===== src/rtl/lcd_write_ctrl_if.sv =====
// Write-side handshake bundle for lcd_write_ctrl.
//   wr_valid : push request from the processor side
//   wr_ready : controller can accept a byte (FIFO not full)
//   wr_rs    : 0 = command byte, 1 = data byte
//   wr_data  : byte to write
// master = processor side, slave = controller side.
interface lcd_write_ctrl_if;
  logic       wr_valid;
  logic       wr_ready;
  logic       wr_rs;
  logic [7:0] wr_data;

  modport master (output wr_valid, output wr_rs, output wr_data, input wr_ready);
  modport slave  (input wr_valid, input wr_rs, input wr_data, output wr_ready);
endinterface


===== src/rtl/lcd_write_ctrl.sv =====
// HD44780-class character-LCD write controller (8-bit bus, write only).
// Runs the power-on init sequence on its own, then drains a {rs, data}
// FIFO onto the LCD pins with setup / enable / hold / execution-wait timing.
//
// Ports:
//   clk_clk                          system clock, rising edge
//   reset_reset_n                    synchronous active-low reset
//   wr (lcd_write_ctrl_if.slave)     push handshake: wr_valid/wr_ready/wr_rs/wr_data
//   busy                             high unless IDLE with an empty FIFO
//   init_done                        init sequence finished (sticky until reset)
//   lcd_rw_writeresponsevalid_n      LCD R/W, constant 0
//   lcd_rs_writeresponsevalid_n      LCD RS
//   lcd_enable_writeresponsevalid_n  LCD E (registered, state-driven)
//   lcd_display_readdata             LCD DB[7:0]
//
// state     | meaning
// INIT_WAIT | power-on delay before the first init command
// IDLE      | waiting for a FIFO entry (after init)
// LOAD      | rs/data latched onto the pins
// SETUP     | address/data setup, E low
// PULSE     | E high
// HOLD      | address/data hold, E low
// WAIT      | LCD execution time (command or clear/home)
module lcd_write_ctrl #(
  parameter int CLK_HZ            = 50000000,
  parameter int DEPTH             = 16,
  parameter int SETUP_CYCLES      = 4,
  parameter int EN_CYCLES         = 12,
  parameter int CMD_WAIT_CYCLES   = 2000,
  parameter int CLEAR_WAIT_CYCLES = 82000,
  parameter int INIT_WAIT_CYCLES  = 750000
) (
  input  logic              clk_clk,
  input  logic              reset_reset_n,
  lcd_write_ctrl_if.slave   wr,
  output logic              busy,
  output logic              init_done,
  output logic              lcd_rw_writeresponsevalid_n,
  output logic              lcd_rs_writeresponsevalid_n,
  output logic              lcd_enable_writeresponsevalid_n,
  output logic [7:0]        lcd_display_readdata
);

  if (CLK_HZ < 1 || DEPTH < 2 || (DEPTH & (DEPTH - 1)) != 0 || SETUP_CYCLES < 1 ||
      EN_CYCLES < 1 || CMD_WAIT_CYCLES < 1 || CLEAR_WAIT_CYCLES < 1 ||
      INIT_WAIT_CYCLES < 1) begin : g_param_check
    $error("lcd_write_ctrl: invalid parameter set");
  end

  localparam int AW    = $clog2(DEPTH);
  localparam int CW    = AW + 1;
  localparam int MAX_A = (SETUP_CYCLES > EN_CYCLES) ? SETUP_CYCLES : EN_CYCLES;
  localparam int MAX_B = (MAX_A > CMD_WAIT_CYCLES) ? MAX_A : CMD_WAIT_CYCLES;
  localparam int MAX_C = (MAX_B > CLEAR_WAIT_CYCLES) ? MAX_B : CLEAR_WAIT_CYCLES;
  localparam int MAX_T = (MAX_C > INIT_WAIT_CYCLES) ? MAX_C : INIT_WAIT_CYCLES;
  localparam int TW    = $clog2(MAX_T + 1);

  typedef enum logic [2:0] {
    S_INIT_WAIT, S_IDLE, S_LOAD, S_SETUP, S_PULSE, S_HOLD, S_WAIT
  } state_t;

  function automatic logic [7:0] init_cmd(input logic [1:0] i);
    case (i)
      2'd0:    init_cmd = 8'h38;  // 8-bit bus, 2 lines, 5x8 font
      2'd1:    init_cmd = 8'h0C;  // display on, cursor off
      2'd2:    init_cmd = 8'h01;  // clear
      default: init_cmd = 8'h06;  // entry mode: increment
    endcase
  endfunction

  // FIFO
  logic [8:0]    mem_q [DEPTH];
  logic [AW-1:0] wr_ptr_q, wr_ptr_d, rd_ptr_q, rd_ptr_d;
  logic [CW-1:0] count_q, count_d;
  logic          full, empty, push, pop;

  // FSM / datapath
  state_t        state_q, state_d;
  logic [TW-1:0] tmr_q, tmr_d;
  logic [1:0]    idx_q, idx_d;
  logic          init_done_q, init_done_d;
  logic          rs_q, rs_d, en_q, en_d;
  logic [7:0]    data_q, data_d;
  logic          is_clear;

  assign full        = (count_q == CW'(DEPTH));
  assign empty       = (count_q == '0);
  assign wr.wr_ready = ~full;
  assign push        = wr.wr_valid & ~full;

  always_comb begin
    wr_ptr_d = wr_ptr_q;
    rd_ptr_d = rd_ptr_q;
    count_d  = count_q;
    if (push) wr_ptr_d = wr_ptr_q + 1'b1;
    if (pop)  rd_ptr_d = rd_ptr_q + 1'b1;
    case ({push, pop})
      2'b10:   count_d = count_q + 1'b1;
      2'b01:   count_d = count_q - 1'b1;
      default: count_d = count_q;
    endcase
  end

  always_ff @(posedge clk_clk) begin
    if (push) mem_q[wr_ptr_q] <= {wr.wr_rs, wr.wr_data};
  end

  // Clear (0x01) and return-home (0x02/0x03) need the long execution time.
  assign is_clear = ~rs_q && (data_q[7:2] == 6'd0) && (data_q != 8'h00);

  // State register (also holds the FIFO pointers and pin registers)
  always_ff @(posedge clk_clk) begin
    if (!reset_reset_n) begin
      state_q     <= S_INIT_WAIT;
      tmr_q       <= '0;
      idx_q       <= '0;
      init_done_q <= 1'b0;
      rs_q        <= 1'b0;
      data_q      <= 8'h00;
      en_q        <= 1'b0;
      wr_ptr_q    <= '0;
      rd_ptr_q    <= '0;
      count_q     <= '0;
    end else begin
      state_q     <= state_d;
      tmr_q       <= tmr_d;
      idx_q       <= idx_d;
      init_done_q <= init_done_d;
      rs_q        <= rs_d;
      data_q      <= data_d;
      en_q        <= en_d;
      wr_ptr_q    <= wr_ptr_d;
      rd_ptr_q    <= rd_ptr_d;
      count_q     <= count_d;
    end
  end

  // Next-state. The timer reloads with (duration - 1) on every state entry
  // and counts down to zero. INIT_WAIT is the one exception: it is entered
  // only from reset, where the timer is cleared, so it counts up instead.
  always_comb begin
    state_d     = state_q;
    tmr_d       = tmr_q;
    idx_d       = idx_q;
    init_done_d = init_done_q;
    pop         = 1'b0;
    case (state_q)
      S_INIT_WAIT: begin
        if (tmr_q == TW'(INIT_WAIT_CYCLES - 1)) begin
          state_d = S_LOAD;
          tmr_d   = '0;
          idx_d   = '0;
        end else begin
          tmr_d = tmr_q + 1'b1;
        end
      end
      S_IDLE: begin
        if (init_done_q && !empty) begin
          pop     = 1'b1;
          state_d = S_LOAD;
          tmr_d   = '0;
        end
      end
      S_LOAD: begin
        state_d = S_SETUP;
        tmr_d   = TW'(SETUP_CYCLES - 1);
      end
      S_SETUP: begin
        if (tmr_q == '0) begin
          state_d = S_PULSE;
          tmr_d   = TW'(EN_CYCLES - 1);
        end else begin
          tmr_d = tmr_q - 1'b1;
        end
      end
      S_PULSE: begin
        if (tmr_q == '0) begin
          state_d = S_HOLD;
          tmr_d   = TW'(SETUP_CYCLES - 1);
        end else begin
          tmr_d = tmr_q - 1'b1;
        end
      end
      S_HOLD: begin
        if (tmr_q == '0) begin
          state_d = S_WAIT;
          tmr_d   = is_clear ? TW'(CLEAR_WAIT_CYCLES - 1) : TW'(CMD_WAIT_CYCLES - 1);
        end else begin
          tmr_d = tmr_q - 1'b1;
        end
      end
      S_WAIT: begin
        if (tmr_q == '0) begin
          tmr_d = '0;
          if (init_done_q) begin
            state_d = S_IDLE;
          end else if (idx_q == 2'd3) begin
            init_done_d = 1'b1;
            state_d     = S_IDLE;
          end else begin
            idx_d   = idx_q + 1'b1;
            state_d = S_LOAD;
          end
        end else begin
          tmr_d = tmr_q - 1'b1;
        end
      end
      default: begin
        state_d = S_INIT_WAIT;
        tmr_d   = '0;
      end
    endcase
  end

  // Outputs are registered from the next state so the pins change on the
  // same edge the FSM enters LOAD / PULSE, and E can never glitch.
  always_comb begin
    rs_d   = rs_q;
    data_d = data_q;
    en_d   = (state_d == S_PULSE);
    if (state_d == S_LOAD) begin
      if (state_q == S_IDLE) begin
        {rs_d, data_d} = mem_q[rd_ptr_q];
      end else begin
        rs_d   = 1'b0;
        data_d = init_cmd(idx_d);
      end
    end
  end

  assign busy                            = ~((state_q == S_IDLE) && empty && ~push);
  assign init_done                       = init_done_q;
  assign lcd_rw_writeresponsevalid_n     = 1'b0;
  assign lcd_rs_writeresponsevalid_n     = rs_q;
  assign lcd_enable_writeresponsevalid_n = en_q;
  assign lcd_display_readdata            = data_q;

endmodule


===== src/flat_wrapper.sv =====
// flat-port wrapper written by rule: the top's interface ports become plain ports
module lcd_write_ctrl_flat 
#(
  parameter int CLK_HZ            = 50000000,
  parameter int DEPTH             = 16,
  parameter int SETUP_CYCLES      = 4,
  parameter int EN_CYCLES         = 12,
  parameter int CMD_WAIT_CYCLES   = 2000,
  parameter int CLEAR_WAIT_CYCLES = 82000,
  parameter int INIT_WAIT_CYCLES  = 750000
)
  (clk_clk, reset_reset_n, busy, init_done, lcd_rw_writeresponsevalid_n, lcd_rs_writeresponsevalid_n, lcd_enable_writeresponsevalid_n, lcd_display_readdata, wr_wr_valid, wr_wr_rs, wr_wr_data, wr_wr_ready);
  lcd_write_ctrl_if wr_i ();
  input  logic clk_clk;
  input  logic reset_reset_n;
  output logic busy;
  output logic init_done;
  output logic lcd_rw_writeresponsevalid_n;
  output logic lcd_rs_writeresponsevalid_n;
  output logic lcd_enable_writeresponsevalid_n;
  output logic [7:0] lcd_display_readdata;
  input wire logic [$bits(wr_i.wr_valid)-1:0] wr_wr_valid;
  input wire logic [$bits(wr_i.wr_rs)-1:0] wr_wr_rs;
  input wire logic [$bits(wr_i.wr_data)-1:0] wr_wr_data;
  output wire logic [$bits(wr_i.wr_ready)-1:0] wr_wr_ready;
  assign wr_i.wr_valid = wr_wr_valid;
  assign wr_i.wr_rs = wr_wr_rs;
  assign wr_i.wr_data = wr_wr_data;
  assign wr_wr_ready = wr_i.wr_ready;
  lcd_write_ctrl #(.CLK_HZ(CLK_HZ), .DEPTH(DEPTH), .SETUP_CYCLES(SETUP_CYCLES), .EN_CYCLES(EN_CYCLES), .CMD_WAIT_CYCLES(CMD_WAIT_CYCLES), .CLEAR_WAIT_CYCLES(CLEAR_WAIT_CYCLES), .INIT_WAIT_CYCLES(INIT_WAIT_CYCLES)) u_core (.clk_clk(clk_clk), .reset_reset_n(reset_reset_n), .wr(wr_i), .busy(busy), .init_done(init_done), .lcd_rw_writeresponsevalid_n(lcd_rw_writeresponsevalid_n), .lcd_rs_writeresponsevalid_n(lcd_rs_writeresponsevalid_n), .lcd_enable_writeresponsevalid_n(lcd_enable_writeresponsevalid_n), .lcd_display_readdata(lcd_display_readdata));
endmodule

===== config.mk =====
export PLATFORM = asap7
export DESIGN_NAME = lcd_write_ctrl_flat
export DESIGN_NICKNAME = d
export VERILOG_FILES = /design/src/rtl/lcd_write_ctrl_if.sv /design/src/rtl/lcd_write_ctrl.sv /design/src/flat_wrapper.sv
export SDC_FILE = /design/constraint.sdc
export NUM_CORES = 1
export LEC_CHECK = 0
export ABC_AREA = 1
export ABC_CLOCK_PERIOD_IN_PS = 300
export BUFFER_PORTS_ARGS = -buffer_cell BUFx3_ASAP7_75t_R
export CELL_PAD_IN_SITES_DETAIL_PLACEMENT = 1
export CELL_PAD_IN_SITES_GLOBAL_PLACEMENT = 2
export CORE_AREA = 1.5 1.5 20.9 21.1
export CORNER = BC
export CTS_CLUSTER_SIZE = 30
export DETAILED_ROUTE_END_ITERATION = 12
export DIE_AREA = 0 0 22.4 22.6
export GPL_ROUTABILITY_DRIVEN = 0
export HOLD_SLACK_MARGIN = 3.0
export PLACE_DENSITY_LB_ADDON = 0.1
export SYNTH_ARGS = -nofsm -noshare
export SYNTH_HDL_FRONTEND = slang
export SYNTH_SLANG_ARGS = --single-unit

===== constraint.sdc =====
# times in ps, capacitances in fF
create_clock -name clk_clk -period 300 [get_ports clk_clk]
set_input_delay 15 -clock clk_clk [delete_from_list [all_inputs] [get_ports clk_clk]]
set_output_delay 15 -clock clk_clk [all_outputs]
set_load 2 [all_outputs]

### Word level (Yosys, flattened, before mapping)

Memory sizes are Yosys's and may differ from the RTL's. A register that Yosys moved wholly into a read port is not among the register bits.
Cells that the tools add are included.

| word-level totals | value |
|---|---|
| input bits | 12 |
| memories kept | 1 |
| memory bits (writable) | 144 |
| flip-flop bits (word level) | 49 |

Memories:

| memory | depth | width | rd ports | clocked after memory_dff | write ports | RTL line | text |
|---|---|---|---|---|---|---|---|
| u_core.mem_q | 16 | 9 | 1 | 1 | 1 | lcd_write_ctrl.sv:72 | `logic [8:0] mem_q [DEPTH];` |

| operators by class | value |
|---|---|
| $add $sub $neg | 7 |
| bitwise operators | 5 |
| reductions and logical operators | 14 |
| muxes and demuxes | 34 |
| equality and inequality tests | 16 |

Operator list:

| operator | count |
|---|---|
| $pmux W20 S7 | 1 |
| $mux W20 | 6 |
| $mux W3 | 7 |
| $pmux W3 S7 | 1 |
| $add A20 B1 Y20 const B | 1 |
| $eq A20 B20 Y1 const B | 1 |
| $logic_not A20 Y1 | 1 |
| $sub A20 B1 Y20 const B | 1 |
| $pmux W6 S3 | 1 |
| $mux W17 | 1 |
| $eq A3 B3 Y1 const B | 4 |
| $mux W2 | 5 |
| $pmux W5 S2 | 1 |
| $eq A3 B2 Y1 const B | 3 |
| $add A4 B1 Y4 const B | 2 |
| $mux W4 | 2 |
| $mux W8 | 1 |
| $reduce_bool A8 Y1 | 1 |
| $mux W1 | 7 |
| $eq A2 B2 Y1 const B | 3 |
| $logic_not A6 Y1 | 1 |
| $add A5 B1 Y5 const B | 1 |
| $eq A5 B5 Y1 const B | 1 |
| $logic_and A1 B1 Y1 | 5 |
| other kinds (14) | 18 |

### Longest topological paths before layout

Gate-level depths: netlist of the first run.

| logic depth | value |
|---|---|
| word-level depth | 8 |
| depth in mapped cells | 14 |

### Worst setup path before layout of the first run

OpenSTA, ideal clock, no wires.

| timing | value |
|---|---|
| path kind | flip-flop to flip-flop |
| start | register u_core.count_q[0] |
| end | register u_core.count_q[4] |
| cell stages (with the launch flop) | 13 |
| buffers on the path | 0 |
| setup time | 15.3 ps |
| setup slack | 12.9 ps |
| data required time | 284.7 ps |
| arrival time | 271.8 ps |
| period minus slack after synthesis | 287.1 ps |
| cell sequence | DFFHQNx1 -> AND4x1 -> AOI21x1 -> NAND2x1 -> NOR2x1 -> FAx1 -> INVx1 -> NAND3x1 -> AOI21x1 -> NAND2x1 -> NOR2x1 -> NAND2x1 -> AND3x1 |

| on the way | value |
|---|---|
| word-level cells in the longest chain between the ends | 7 |
| elaborated cells on any way between the ends | 14 |

RTL lines:

| item | RTL line | text |
|---|---|---|
| start, declared | lcd_write_ctrl.sv:74 | `logic [CW-1:0] count_q, count_d;` |
| start signal, assigned | lcd_write_ctrl.sv:134 | `count_q <= count_d;` |
| $logic_not A5 Y1 | lcd_write_ctrl.sv:87 | `assign empty = (count_q == '0);` |
| $logic_not A1 Y1 | lcd_write_ctrl.sv:158 | `if (init_done_q && !empty) begin` |
| $logic_and A1 B1 Y1 | lcd_write_ctrl.sv:158 |  |
| $mux W1 | lcd_write_ctrl.sv:158 |  |
| $mux W1 | lcd_write_ctrl.sv:147 | `case (state_q)` |
| $eq A2 B1 Y1 or $eq A2 B2 Y1 (tied branches) | lcd_write_ctrl.sv:97 | `case ({push, pop})` |
| $pmux W5 S2 or $reduce_bool A2 Y1 (tied branches) | n/a |  |

Several ways; a longest one is shown, not always the timed one.
A chain may end at the register's enable or synchronous reset.

### Worst setup path in the final report of the first run

| timing | value |
|---|---|
| start | register u_core.tmr_q[2] |
| end | register u_core.data_q[6], in the netlist u_core.lcd_display_readdata[6] |

| on the way | value |
|---|---|
| word-level cells in the longest chain between the ends | 4 |
| elaborated cells on any way between the ends | 9 |

RTL lines:

| item | RTL line | text |
|---|---|---|
| start, declared | lcd_write_ctrl.sv:79 | `logic [TW-1:0] tmr_q, tmr_d;` |
| start signal, assigned | lcd_write_ctrl.sv:126 | `tmr_q <= tmr_d;` |
| $eq A20 B20 Y1 or $logic_not A20 Y1 (tied branches) | n/a |  |
| $mux W3 (on tied branches) | n/a |  |
| $pmux W3 S7 * | lcd_write_ctrl.sv:147 |  |
| $eq A3 B2 Y1 * | lcd_write_ctrl.sv:221 | `if (state_d == S_LOAD) begin` |
| end signal, assigned | lcd_write_ctrl.sv:130 | `data_q <= data_d;` |
| end, declared | lcd_write_ctrl.sv:83 | `logic [7:0] data_q, data_d;` |

Every way passes the cells marked *; elsewhere a longest branch is shown, timed or not.

==> impl_metrics.csv, run 1 <==
group,metric,value,unit
run_status,status,"finished clean",
logic_synthesis,synth-main-ff-cell,"DFFHQNx1",
final_layout,area_growth,8.66,%
detailed_routing,route.m4.wl,149,um
floorplanning,die_h,22.6,um
sta,worstMarginPinSlew,130,ps
sta,hold_violations,0,
pwr,p_leak,116,nW
sta,period_minus_slack,280,ps
pwr,power_density,18200,nW/um2
detailed_routing,routed_via_density,7.34,
setup_path,path_buf_inv,0,
clock_network,clock_sinks,197,
sta,rsz0062_at_grt,"no",
global_routing,grt_pass1_wl,5630,um
setup_path,worstPathRequired,351,ps
setup_path,worst_setup_path_start_kind,"flop",
placement,post-dp-hpwl,2430,um
final_layout,num_antenna_cells,0,
logic_synthesis,synth_nets,1284,
placement,io_buffers,24,
logic_synthesis,ys_types,36,
clock_network,tritoncts,"built",
pwr,combinationalPowerShare,31.9,%
clock_network,numCtsBuffers,17,
detailed_routing,wl_per_cell,2.51,um
setup_path,critPathKind,"reg -> reg",
placement,placed_cells,1409,
clock_network,h-tree-depth,4,
final_layout,final_cell_mix,"NAND2x1 (212), AO21x1 (206), DFFHQNx1 (196), OA21x2 (153), INVx1 (99)",
floorplanning,die_x,22.4,um
detailed_routing,detail_route.iter0.violations,123,
floorplanning,die-area,506,um2
flow_run,cap_violations,0,
logic_synthesis,synth_xor_xnor_area_share,0.825,%
clock_network,clk_pin_slew,14,ps
logic_synthesis,ys_warn_count,1,
clock_network,clock_path_buffers,2,
floorplanning,pin_count,26,
setup_path,crit_chain,"NAND2x1, NOR2x2, NAND2x2, NOR3x2, NAND2x2, NAND2x1, AOI21x1, NAND2x2, NOR2x2, NAND2x1, AOI21x1",
setup_path,worstPathArrival,331,ps
setup_path,cpLargestDelayFamily,"simple AND/OR/NAND/NOR gates",
logic_synthesis,synth_compound_area_share,29.7,%
sta,period_share,93.4,%
floorplanning,core_area,377,um2
final_layout,layout.cells.non_filler,1476,
final_layout,nets,1333,
pwr,p_seq_share,40.1,%
logic_synthesis,synthAdderAreaFrac,0.131,%
logic_synthesis,synth_seq_area_share,36.9,%
global_routing,grt-busiest-layer,"M2",
clock_network,cts-root-buf,"BUFx4",
pwr,peakVddDrop,5.44,mV
global_routing,use_m3,19.5,%
final_layout,layout_commonest_cell,"NAND2x1",
global_routing,grt_max_degree,68,
sta,setup-tns-final,0,ps
logic_synthesis,synth-simple-area-share,25.6,%
final_layout,drive_above_1_share,27.1,%
pwr,power_switching_share,33.0,%
setup_path,worstSetupEndpointType,"flop",
sta,setup_violations,0,
detailed_routing,wl_m3,1940,um
setup_path,slowest_delay,50,ps
sta,slew_headroom,59.3,%
clock_network,clk_latency,67,ps
logic_synthesis,synth-seq-cells,197,
floorplanning,start_util,41.3,%
detailed_routing,wl_m2,1570,um
pwr,p_switching,0.00102,W
logic_synthesis,mappedNetlistArea,155,um2
logic_synthesis,synth_top_area_share,36.9,%
global_routing,m2_usage,20.1,%
global_routing,gr-total-overflow,0,
logic_synthesis,synth_area_leader_cell,"DFFHQNx1",
detailed_routing,drc,0,
sta,fmax,3.57,GHz
setup_path,slowest_stage,"DFFHQNx1",
detailed_routing,drt-total-wl,3710,um
setup_path,worstPathMaxFanout,9,
global_routing,grt_use_total,8.93,%
detailed_routing,final_antenna_net_count,0,
logic_synthesis,syn_avg_cell_area,0.122,um2
pwr,internal_power,0.00206,W
logic_synthesis,async_flop_share,0,%
pwr,pwr-share-clk,28.0,%
detailed_routing,routed-via-count,10841,
logic_synthesis,synthCells,1271,
min_path,min-delay-path-class,"in -> reg",
global_routing,grtUsagem4,1.62,%
global_routing,grt_pass1_vias,10109,
sta,drv_slew,0,
floorplanning,rows,72,
logic_synthesis,synth_comb_area_leader,"compound AO/OA/AOI/OAI gates",
sta,fin_worst_skew,5.19,ps
logic_synthesis,synth_area_leaders,"DFFHQNx1 (37%), NAND2x1 (12%), AO21x1 (12%)",
detailed_routing,drt_pre_antenna_iters,4,
path summary, 6_finish.rpt:
kind	from	endpoint	slack [ps]	cells past startpoint
setup / recovery	u_core.tmr_q[2]	u_core.lcd_display_readdata[6]	20	11
hold reg to reg	u_core.mem_q[9][2]	u_core.mem_q[9][2]	44	2
setup reg to reg	u_core.tmr_q[2]	u_core.lcd_display_readdata[6]	20	11
hold / removal	wr_wr_data[7]	u_core.mem_q[12][7]	13	6
layout make-up:
type                    count  area, um2
fillers                  2475        208
multi-input cells         892       87.5
inverters                 105       4.74
clock buffers              25       4.88
clock inverters             6       1.08
tie cells                   1     0.0437
well taps                 144       4.20
repair buffers            106       9.10
flip-flops and latches    197       57.5
cells in the mapped netlist (2+ instances only):
cell type,count
NAND2x1,212
AO21x1,206
DFFHQNx1,197
OA21x2,153
INVx1,100
NOR2x1,90
BUFx2,69
OAI21x1,46
AND3x1,41
AOI21x1,37
AND2x2,29
NAND3x1,13
NOR2x2,8
XOR2x2,8
NAND2x2,7
OR4x1,7
AOI221x1,5
AND4x1,4
BUFx3,4
INVx2,4
OA211x2,4
AOI211x1,3
BUFx6f,3
NOR3x1,3
OR2x2,3
NOR3x2,2
OA31x2,2
OR3x1,2
OR5x1,2
through the flow:
stage	utilization [%]	setup slack (ps)	total power [W]	area (um2)	hold slack, ps
global placement	42.6	24.1	0.00224	160	43.2
global route	44.8	6.94	0.00317	169	9.77
detailed placement	42.6	20.7	0.00224	160	43.5
finish	44.8	19.8	0.00308	169	12.8
floorplan	-	12.9	0.00213	155	18.6
CTS	44.8	23.0	0.00310	169	4.21
tightest hold or removal path, cell delays in order:
cell	delay (ps)
BUFx2	10
BUFx2	12
BUFx3	14
INVx1	13
NOR2x1	10
AO21x1	13
repair_timing:
action / CTS / global route
endpoints found under the setup margin: 0 / 0
gates resized for setup: 0 / 0
hold buffers: 36 / 0
endpoints found under the hold margin: 169 / 0
setup buffers: 0 / 0
cell families after synthesis:
group	after synthesis
other	1
xor gates and xnor gates	8
and+or+nand+nor	424
adders and majority gates	1
buffers and inverters	181
DFF	197
AOI/OAI and AO/OA	459
per-layer routing:
layer / part of all wire (%) / vias to the layer above
M1: - / 4305
M2: 42 / 6210
M6: 0 / 0
M5: 1.3 / 0
M4: 4.0 / 43
M7: 0 / -
M3: 52 / 283
power groups by stage:
stage | registers, W | clock network [W] | logic, W
2_1_floorplan | 0.00126 | 0 | 0.000867
3_3_place_gp | 0.00127 | 0 | 0.000974
3_5_place_dp | 0.00127 | 0 | 0.000974
4_1_cts | 0.00123 | 0.000874 | 0.000989
5_1_grt | 0.00124 | 0.000901 | 0.00103
6_report | 0.00123 | 0.000861 | 0.000981
state kept, by name (all words and copies together), names as in the netlist, named ones only:
| register | count |
|---|---|
| u_core.count_q | 5 |
| u_core.wr_ptr_q | 4 |
| u_core.mem_q | 144 |
| u_core.lcd_display_readdata | 8 |
| u_core.state_q | 3 |
| u_core.tmr_q | 20 |
| u_core.idx_q | 2 |
| u_core.init_done | 1 |
| u_core.lcd_enable_writeresponsevalid_n | 1 |
| u_core.rd_ptr_q | 4 |
| u_core.lcd_rs_writeresponsevalid_n | 1 |
(Power assumes the default switching activity.)
==> inputs of run 2 (changes only) <==
Settings changed: ABC_AREA 1 to default, CORE_AREA 1.5 1.5 20.9 21.1 to 1 1 20.2 20.4, DIE_AREA 0 0 22.4 22.6 to 0 0 21.2 21.4.
==> run 2 against run 1 <==
  * First-iteration DRC count up 56%
  * Cell count down 4.3%
  * Non-clock buffer count up 5
  * Maximum frequency down 2.5%
  * Combinational power down 57%
  * Critical path type unchanged
==> impl_metrics.csv, run 2 <==
group,metric,value,unit
floorplanning,die-area,454,um2
detailed_routing,wl_per_cell,2.58,um
final_layout,postLayoutCoreUtil,44.5,%
final_layout,largest_reg_flops,144,
sta,slew_headroom,70.8,%
floorplanning,rows,71,
pwr,combinationalPowerShare,16.3,%
logic_synthesis,synth_area_leader_cell,"DFFHQNx1",
pwr,power_density,15700,nW/um2
detailed_routing,final_antenna_net_count,0,
global_routing,grt_pass1_wl,5510,um
setup_path,r2r_start,"u_core.tmr_q[2]",
logic_synthesis,synth_common_cells,"DFFHQNx1 (197), AO21x1 (169), NOR2x1 (144)",
setup_path,worstPathRequired,355,ps
pwr,internal_power,0.00194,W
final_layout,layout_commonest_cell,"DFFHQNx1",
global_routing,grt_use_total,9.75,%
setup_path,worstSetupEndpointType,"flop",
logic_synthesis,syn_avg_cell_area,0.123,um2
pwr,p_switching,0.000630,W
sta,fin_ws,12.5,ps
logic_synthesis,synth_nets,1243,
placement,post_dp_cell_area,155,um2
min_path,hold_end,"u_core.count_q[4]",
pwr,power_switching_share,24.5,%
sta,rsz0062_at_grt,"no",
setup_path,worstPathArrival,342,ps
final_layout,drive_above_1_share,28.5,%
setup_path,reg2reg_depth,6,
sta,setup-tns-final,0,ps
logic_synthesis,synth_area_leaders,"DFFHQNx1 (38%), AO21x1 (9.7%), NOR2x1 (8.3%)",
global_routing,grt_pass1_vias,9855,
final_layout,largest_register,"u_core.mem_q",
global_routing,gr-total-overflow,0,
sta,period_share,95.8,%
logic_synthesis,async_flop_share,0,%
floorplanning,start_util,41.3,%
clock_network,cts_resized,0,
setup_path,rr_endpoint,"u_core.lcd_display_readdata[1]",
logic_synthesis,ys_warn_count,1,
global_routing,grt_max_degree,44,
sta,setup_violations,0,
floorplanning,core_area,367,um2
detailed_routing,drc,0,
final_layout,area_growth,7.77,%
clock_network,clk_latency,71,ps
final_layout,nets,1271,
setup_path,worstPathMaxFanout,11,
detailed_routing,routed_via_density,7.56,
setup_path,reg2reg_slack,13,ps
placement,post-place-ws,17.8,ps
placement,io_buffers,24,
logic_synthesis,ys_types,38,
detailed_routing,drt_pre_antenna_iters,4,
sta,period_minus_slack,287,ps
detailed_routing,routed-via-count,10678,
sta,drv_slew,0,
setup_path,critPathKind,"reg -> reg",
pwr,p_leak,112,nW
floorplanning,die_h,21.4,um
logic_synthesis,synth_seq_area_share,37.8,%
flow_run,cap_violations,0,
floorplanning,die_x,21.2,um
pwr,pwr-share-clk,34.9,%
min_path,hold_start,"wr_wr_valid",
final_layout,final_area,164,um2
final_layout,nFillCells,2368,
logic_synthesis,synth-seq-cells,197,
sta,worstMarginPinSlew,93.3,ps
setup_path,worst_setup_path_start_kind,"flop",
clock_network,clk_pin_slew,14,ps
clock_network,cts-root-buf,"BUFx4",
min_path,whs_path_depth,5,
run_status,status,"finished clean",
detailed_routing,drt-total-wl,3650,um
final_layout,num_antenna_cells,0,
pwr,power,0.00257,W
pwr,p_seq_share,48.8,%
placement,post-dp-hpwl,2520,um
final_layout,final_cell_mix,"DFFHQNx1 (196), AO21x1 (169), NOR2x1 (144), INVx1 (100), NAND2x1 (97)",
pwr,peakVddDrop,5.11,mV
logic_synthesis,mappedNetlistArea,152,um2
clock_network,clock_sinks,197,
clock_network,clock_path_buffers,2,
clock_network,numCtsBuffers,17,
sta,fmax,3.48,GHz
clock_network,tritoncts,"built",
floorplanning,pin_count,26,
min_path,min-delay-path-class,"in -> reg",
logic_synthesis,synth-main-ff-cell,"DFFHQNx1",
clock_network,h-tree-depth,4,
logic_synthesis,synth_most_common_cell,"DFFHQNx1",
sta,fin_worst_skew,11.2,ps
sta,hold_violations,0,
logic_synthesis,synth_top_area_share,37.8,%
detailed_routing,detail_route.iter0.violations,192,
logic_synthesis,synthCells,1230,
==> run 2: cell types whose count changed in the layout (fill, tap and decap cells not counted), sizes merged, moves of 13 or more <==
cell and delta:
AOI21 -29, OA21 -98, OA211 +66, OAI21 -29, NOR2 +46, AND2 +24
NAND2 -122, AO21 -37, OR3 +42, XNOR2 +13, AND4 +17
==> run 2: stage by stage <==
stage	instances	hold WS [ps]
global placement	1342	43.9
detailed placement	1342	43.8
floorplan	1230	18.6
finish	1412	8.37
global route	1412	3.83
CTS	1408	3.03
==> run 2: critical path, stage by stage (launching register included) <==
cell and delay (ps):
DFFHQNx1 58, AND4x1 50, NAND3x1 20, OA31x2 22, OR4x1 48, NAND2x1 38, OA31x2 31
==> run 2: timing repair <==
item / CTS / global route
setup buffers: 0 / 0
hold buffers: 35 / 4
endpoints found under the hold margin: 171 / 21
==> run 2: power by group through the flow <==
stage                     combinational [W]  sequential (W)  clock [W]
after detailed placement           0.000406         0.00129          0
after global placement             0.000404         0.00129          0
after global routing               0.000439         0.00126   0.000933
after floorplan                    0.000380         0.00128          0
after CTS                          0.000418         0.00125   0.000904
final                              0.000418         0.00125   0.000895
==> run 2: kinds of logic after synthesis <==
family                     Yosys count  share of synthesized area (%)
and+or+nand+nor                    447                           26.8
other                                1                         0.0288
xor gates and xnor gates            18                           1.90
DFF                                197                           37.8
buffers and inverters              202                           7.89
adders and majority gates            1                          0.134
AOI/OAI and AO/OA                  364                           25.4
==> run 2: layer usage <==
layer	share of wire (%)	wire length (um)	track usage (%)
M3	52	1900	21.4
M7	0	0	0
M4	4.0	146	1.94
M6	0	0	0
M2	43	1560	22.0
M5	1.2	45	1.62
==> run 2: worst max-delay path by stage <==
stage / from / end / slack (ps)
after floorplan: u_core.count_q[2] / u_core.count_q[4] / 27
after global placement: u_core.tmr_q[2] / u_core.lcd_display_readdata[1] / 19
after detailed placement: u_core.tmr_q[2] / u_core.lcd_display_readdata[1] / 18
after CTS: u_core.tmr_q[2] / u_core.lcd_display_readdata[1] / 22
after global routing: u_core.tmr_q[2] / u_core.lcd_display_readdata[1] / 0.6
final: u_core.tmr_q[2] / u_core.lcd_display_readdata[1] / 13
==> run 2: layout make-up <==
type                            instances  area, um2  area share (%)
Sequential cell                       197       57.5            35.1
Timing Repair Buffer                  111       9.43            5.76
Inverter                              100       4.37            2.67
Clock buffer                           28       5.55            3.39
Multi-Input combinational cell        830       82.4            50.3
Tie cell                                1     0.0437          0.0267
Tap cell                              142       4.14            2.53
Clock inverter                          3      0.262           0.160
==> inputs of run 3 (changes only) <==
--- a/config.mk
+++ b/config.mk
@@ -9,2 +9,3 @@
 export BUFFER_PORTS_ARGS = -buffer_cell BUFx3_ASAP7_75t_R
+export CAP_MARGIN = 0
 export CELL_PAD_IN_SITES_DETAIL_PLACEMENT = 1
@@ -19,2 +20,3 @@
 export PLACE_DENSITY_LB_ADDON = 0.1
+export RECOVER_POWER = 50
 export SYNTH_ARGS = -nofsm -noshare
==> constraint.sdc (replaced) <==
# times in ps, capacitances in fF
create_clock -name clk_clk -period 300 [get_ports clk_clk]
set_input_delay 30 -clock clk_clk [delete_from_list [all_inputs] [get_ports clk_clk]]
set_output_delay 30 -clock clk_clk [all_outputs]
set_load 2 [all_outputs]
==> run 3 against run 2 <==
  * Sequential power about the same
  * Non-clock buffer count decreased by 14
  * Critical path depth unchanged
  * Combinational power decreased by 1%
  * Via count decreased by 0.19%
  * Utilization decreased by 0.38 points
  * Register-to-register slack about the same
  * Sequential share of layout area increased by 0.30 points
  * Cell count decreased by 0.99%
  * Clock-buffer cell count unchanged
  * Critical path type unchanged
  * Highest routed layer unchanged
==> impl_metrics.csv, run 3 (same netlist as run 2, synthesis figures left out) <==
group,metric,value,unit
run_status,status,"finished clean",
min_path,min-delay-path-class,"in -> reg",
detailed_routing,drt_pre_antenna_iters,3,
setup_path,worstPathArrival,341,ps
sta,period_minus_slack,287,ps
floorplanning,start_util,41.3,%
pwr,p_seq_share,48.9,%
floorplanning,die_h,21.4,um
global_routing,grt_max_degree,44,
floorplanning,core_area,367,um2
clock_network,post-cts-setup-buffer-count,0,
setup_path,worstSetupEndpointType,"flop",
pwr,peakVddDrop,5.05,mV
final_layout,nets,1257,
detailed_routing,drt-total-wl,3650,um
setup_path,worst_setup_path_start_kind,"flop",
global_routing,grt_use_total,9.76,%
sta,fin_worst_skew,11.3,ps
setup_path,worstPathMaxFanout,11,
global_routing,grt_pass1_vias,9773,
pwr,p_switching,0.000628,W
clock_network,clock_sinks,197,
final_layout,layout_commonest_cell,"DFFHQNx1",
pwr,power,0.00256,W
clock_network,numCtsBuffers,17,
clock_network,clock_path_buffers,2,
pwr,power_density,15800,nW/um2
detailed_routing,final_antenna_net_count,0,
final_layout,final_cell_mix,"DFFHQNx1 (196), AO21x1 (169), NOR2x1 (144), INVx1 (100), NAND2x1 (97)",
floorplanning,pin_count,26,
flow_run,cap_violations,0,
pwr,power_switching_share,24.5,%
placement,io_buffers,24,
final_layout,area_growth,6.85,%
sta,fmax,3.49,GHz
final_layout,num_antenna_cells,0,
detailed_routing,wl_per_cell,2.61,um
sta,drv_slew,0,
floorplanning,die_x,21.2,um
pwr,internal_power,0.00193,W
sta,hold_violations,0,
final_layout,largest_register,"u_core.mem_q",
sta,rsz0062_at_grt,"no",
setup_path,critPathKind,"reg -> reg",
final_layout,largest_reg_flops,144,
detailed_routing,drc,0,
placement,post-dp-hpwl,2520,um
detailed_routing,routed-via-count,10658,
clock_network,clk_pin_slew,16,ps
global_routing,gr-total-overflow,0,
clock_network,cts_resized,0,
sta,slew_headroom,70.5,%
clock_network,cts-root-buf,"BUFx4",
sta,period_share,95.6,%
detailed_routing,detail_route.iter0.violations,193,
floorplanning,rows,71,
clock_network,tritoncts,"built",
detailed_routing,routed_via_density,7.62,
global_routing,grt_pass1_wl,5500,um
sta,worstMarginPinSlew,94.5,ps
sta,setup_violations,0,
final_layout,nFillCells,2362,
floorplanning,die-area,454,um2
pwr,combinationalPowerShare,16.2,%
pwr,pwr-share-clk,34.9,%
clock_network,h-tree-depth,4,
final_layout,drive_above_1_share,27.7,%
setup_path,worstPathRequired,355,ps
sta,setup-tns-final,0,ps
pwr,p_leak,110,nW
clock_network,clk_latency,71,ps
[run 3: cell types whose count changed in the layout (fill, tap and decap cells not counted)]
cell and change:
BUFx2 +12, BUFx3 -26
[run 3: worst paths after layout]
check,from,end,slack (ps),cells past startpoint
worst max register to register,u_core.tmr_q[2],u_core.lcd_display_readdata[1],13,6
worst min-delay path,wr_wr_data[4],u_core.mem_q[2][4],10,4
worst max-delay path,u_core.tmr_q[2],u_core.lcd_display_readdata[1],13,6
worst min register to register,u_core.mem_q[10][2],u_core.mem_q[10][2],45,2
[run 3: cell type report]
type | instances | area (um2) | area share (%)
Clock buffer | 28 | 5.55 | 3.42
Sequential cell | 197 | 57.5 | 35.4
Multi-Input combinational cell | 830 | 82.4 | 50.8
Clock inverter | 3 | 0.262 | 0.162
Tie cell | 1 | 0.0437 | 0.0270
Tap cell | 142 | 4.14 | 2.55
Timing Repair Buffer | 97 | 8.03 | 4.95
Inverter | 100 | 4.37 | 2.70
[run 3: timing repair]
item,4_1_cts,5_1_grt
setup endpoints to repair,0,0
hold buffers,23,2
hold endpoints to repair,144,3
[run 3: power by group through the flow]
stage	clock [W]	combinational (W)	sequential, W
floorplan	0	0.000380	0.00128
detailed placement	0	0.000406	0.00129
CTS	0.000904	0.000415	0.00125
global placement	0	0.000404	0.00129
finish	0.000894	0.000414	0.00125
global route	0.000933	0.000434	0.00126
[run 3: per-layer routing]
metal,vias up,global-route usage [%],wire length (um)
M7,-,0,0
M6,0,0,0
M5,0,1.64,43
M4,41,1.95,158
M3,312,21.4,1890
M2,6073,22.0,1550
M1,4232,-,-
[run 3: through the flow]
stage          cells  worst slack, ps  hold WS [ps]  area (um2)  utilization (%)
2_1_floorplan   1230             27.5          33.6         152                -
3_3_place_gp    1342             19.0          44.2         155             42.2
3_5_place_dp    1342             17.8          44.5         155             42.2
4_1_cts         1396             22.0          4.95         162             44.2
5_1_grt         1398            0.637          6.65         162             44.2
6_report        1398             13.3          10.2         162             44.2
[run 3: critical path: stages, from the launching register on]
cell and delay [ps]:
DFFHQNx1 57, AND4x1 49, NAND3x1 20, OA31x2 22, OR4x1 48, NAND2x1 38
OA31x2 31
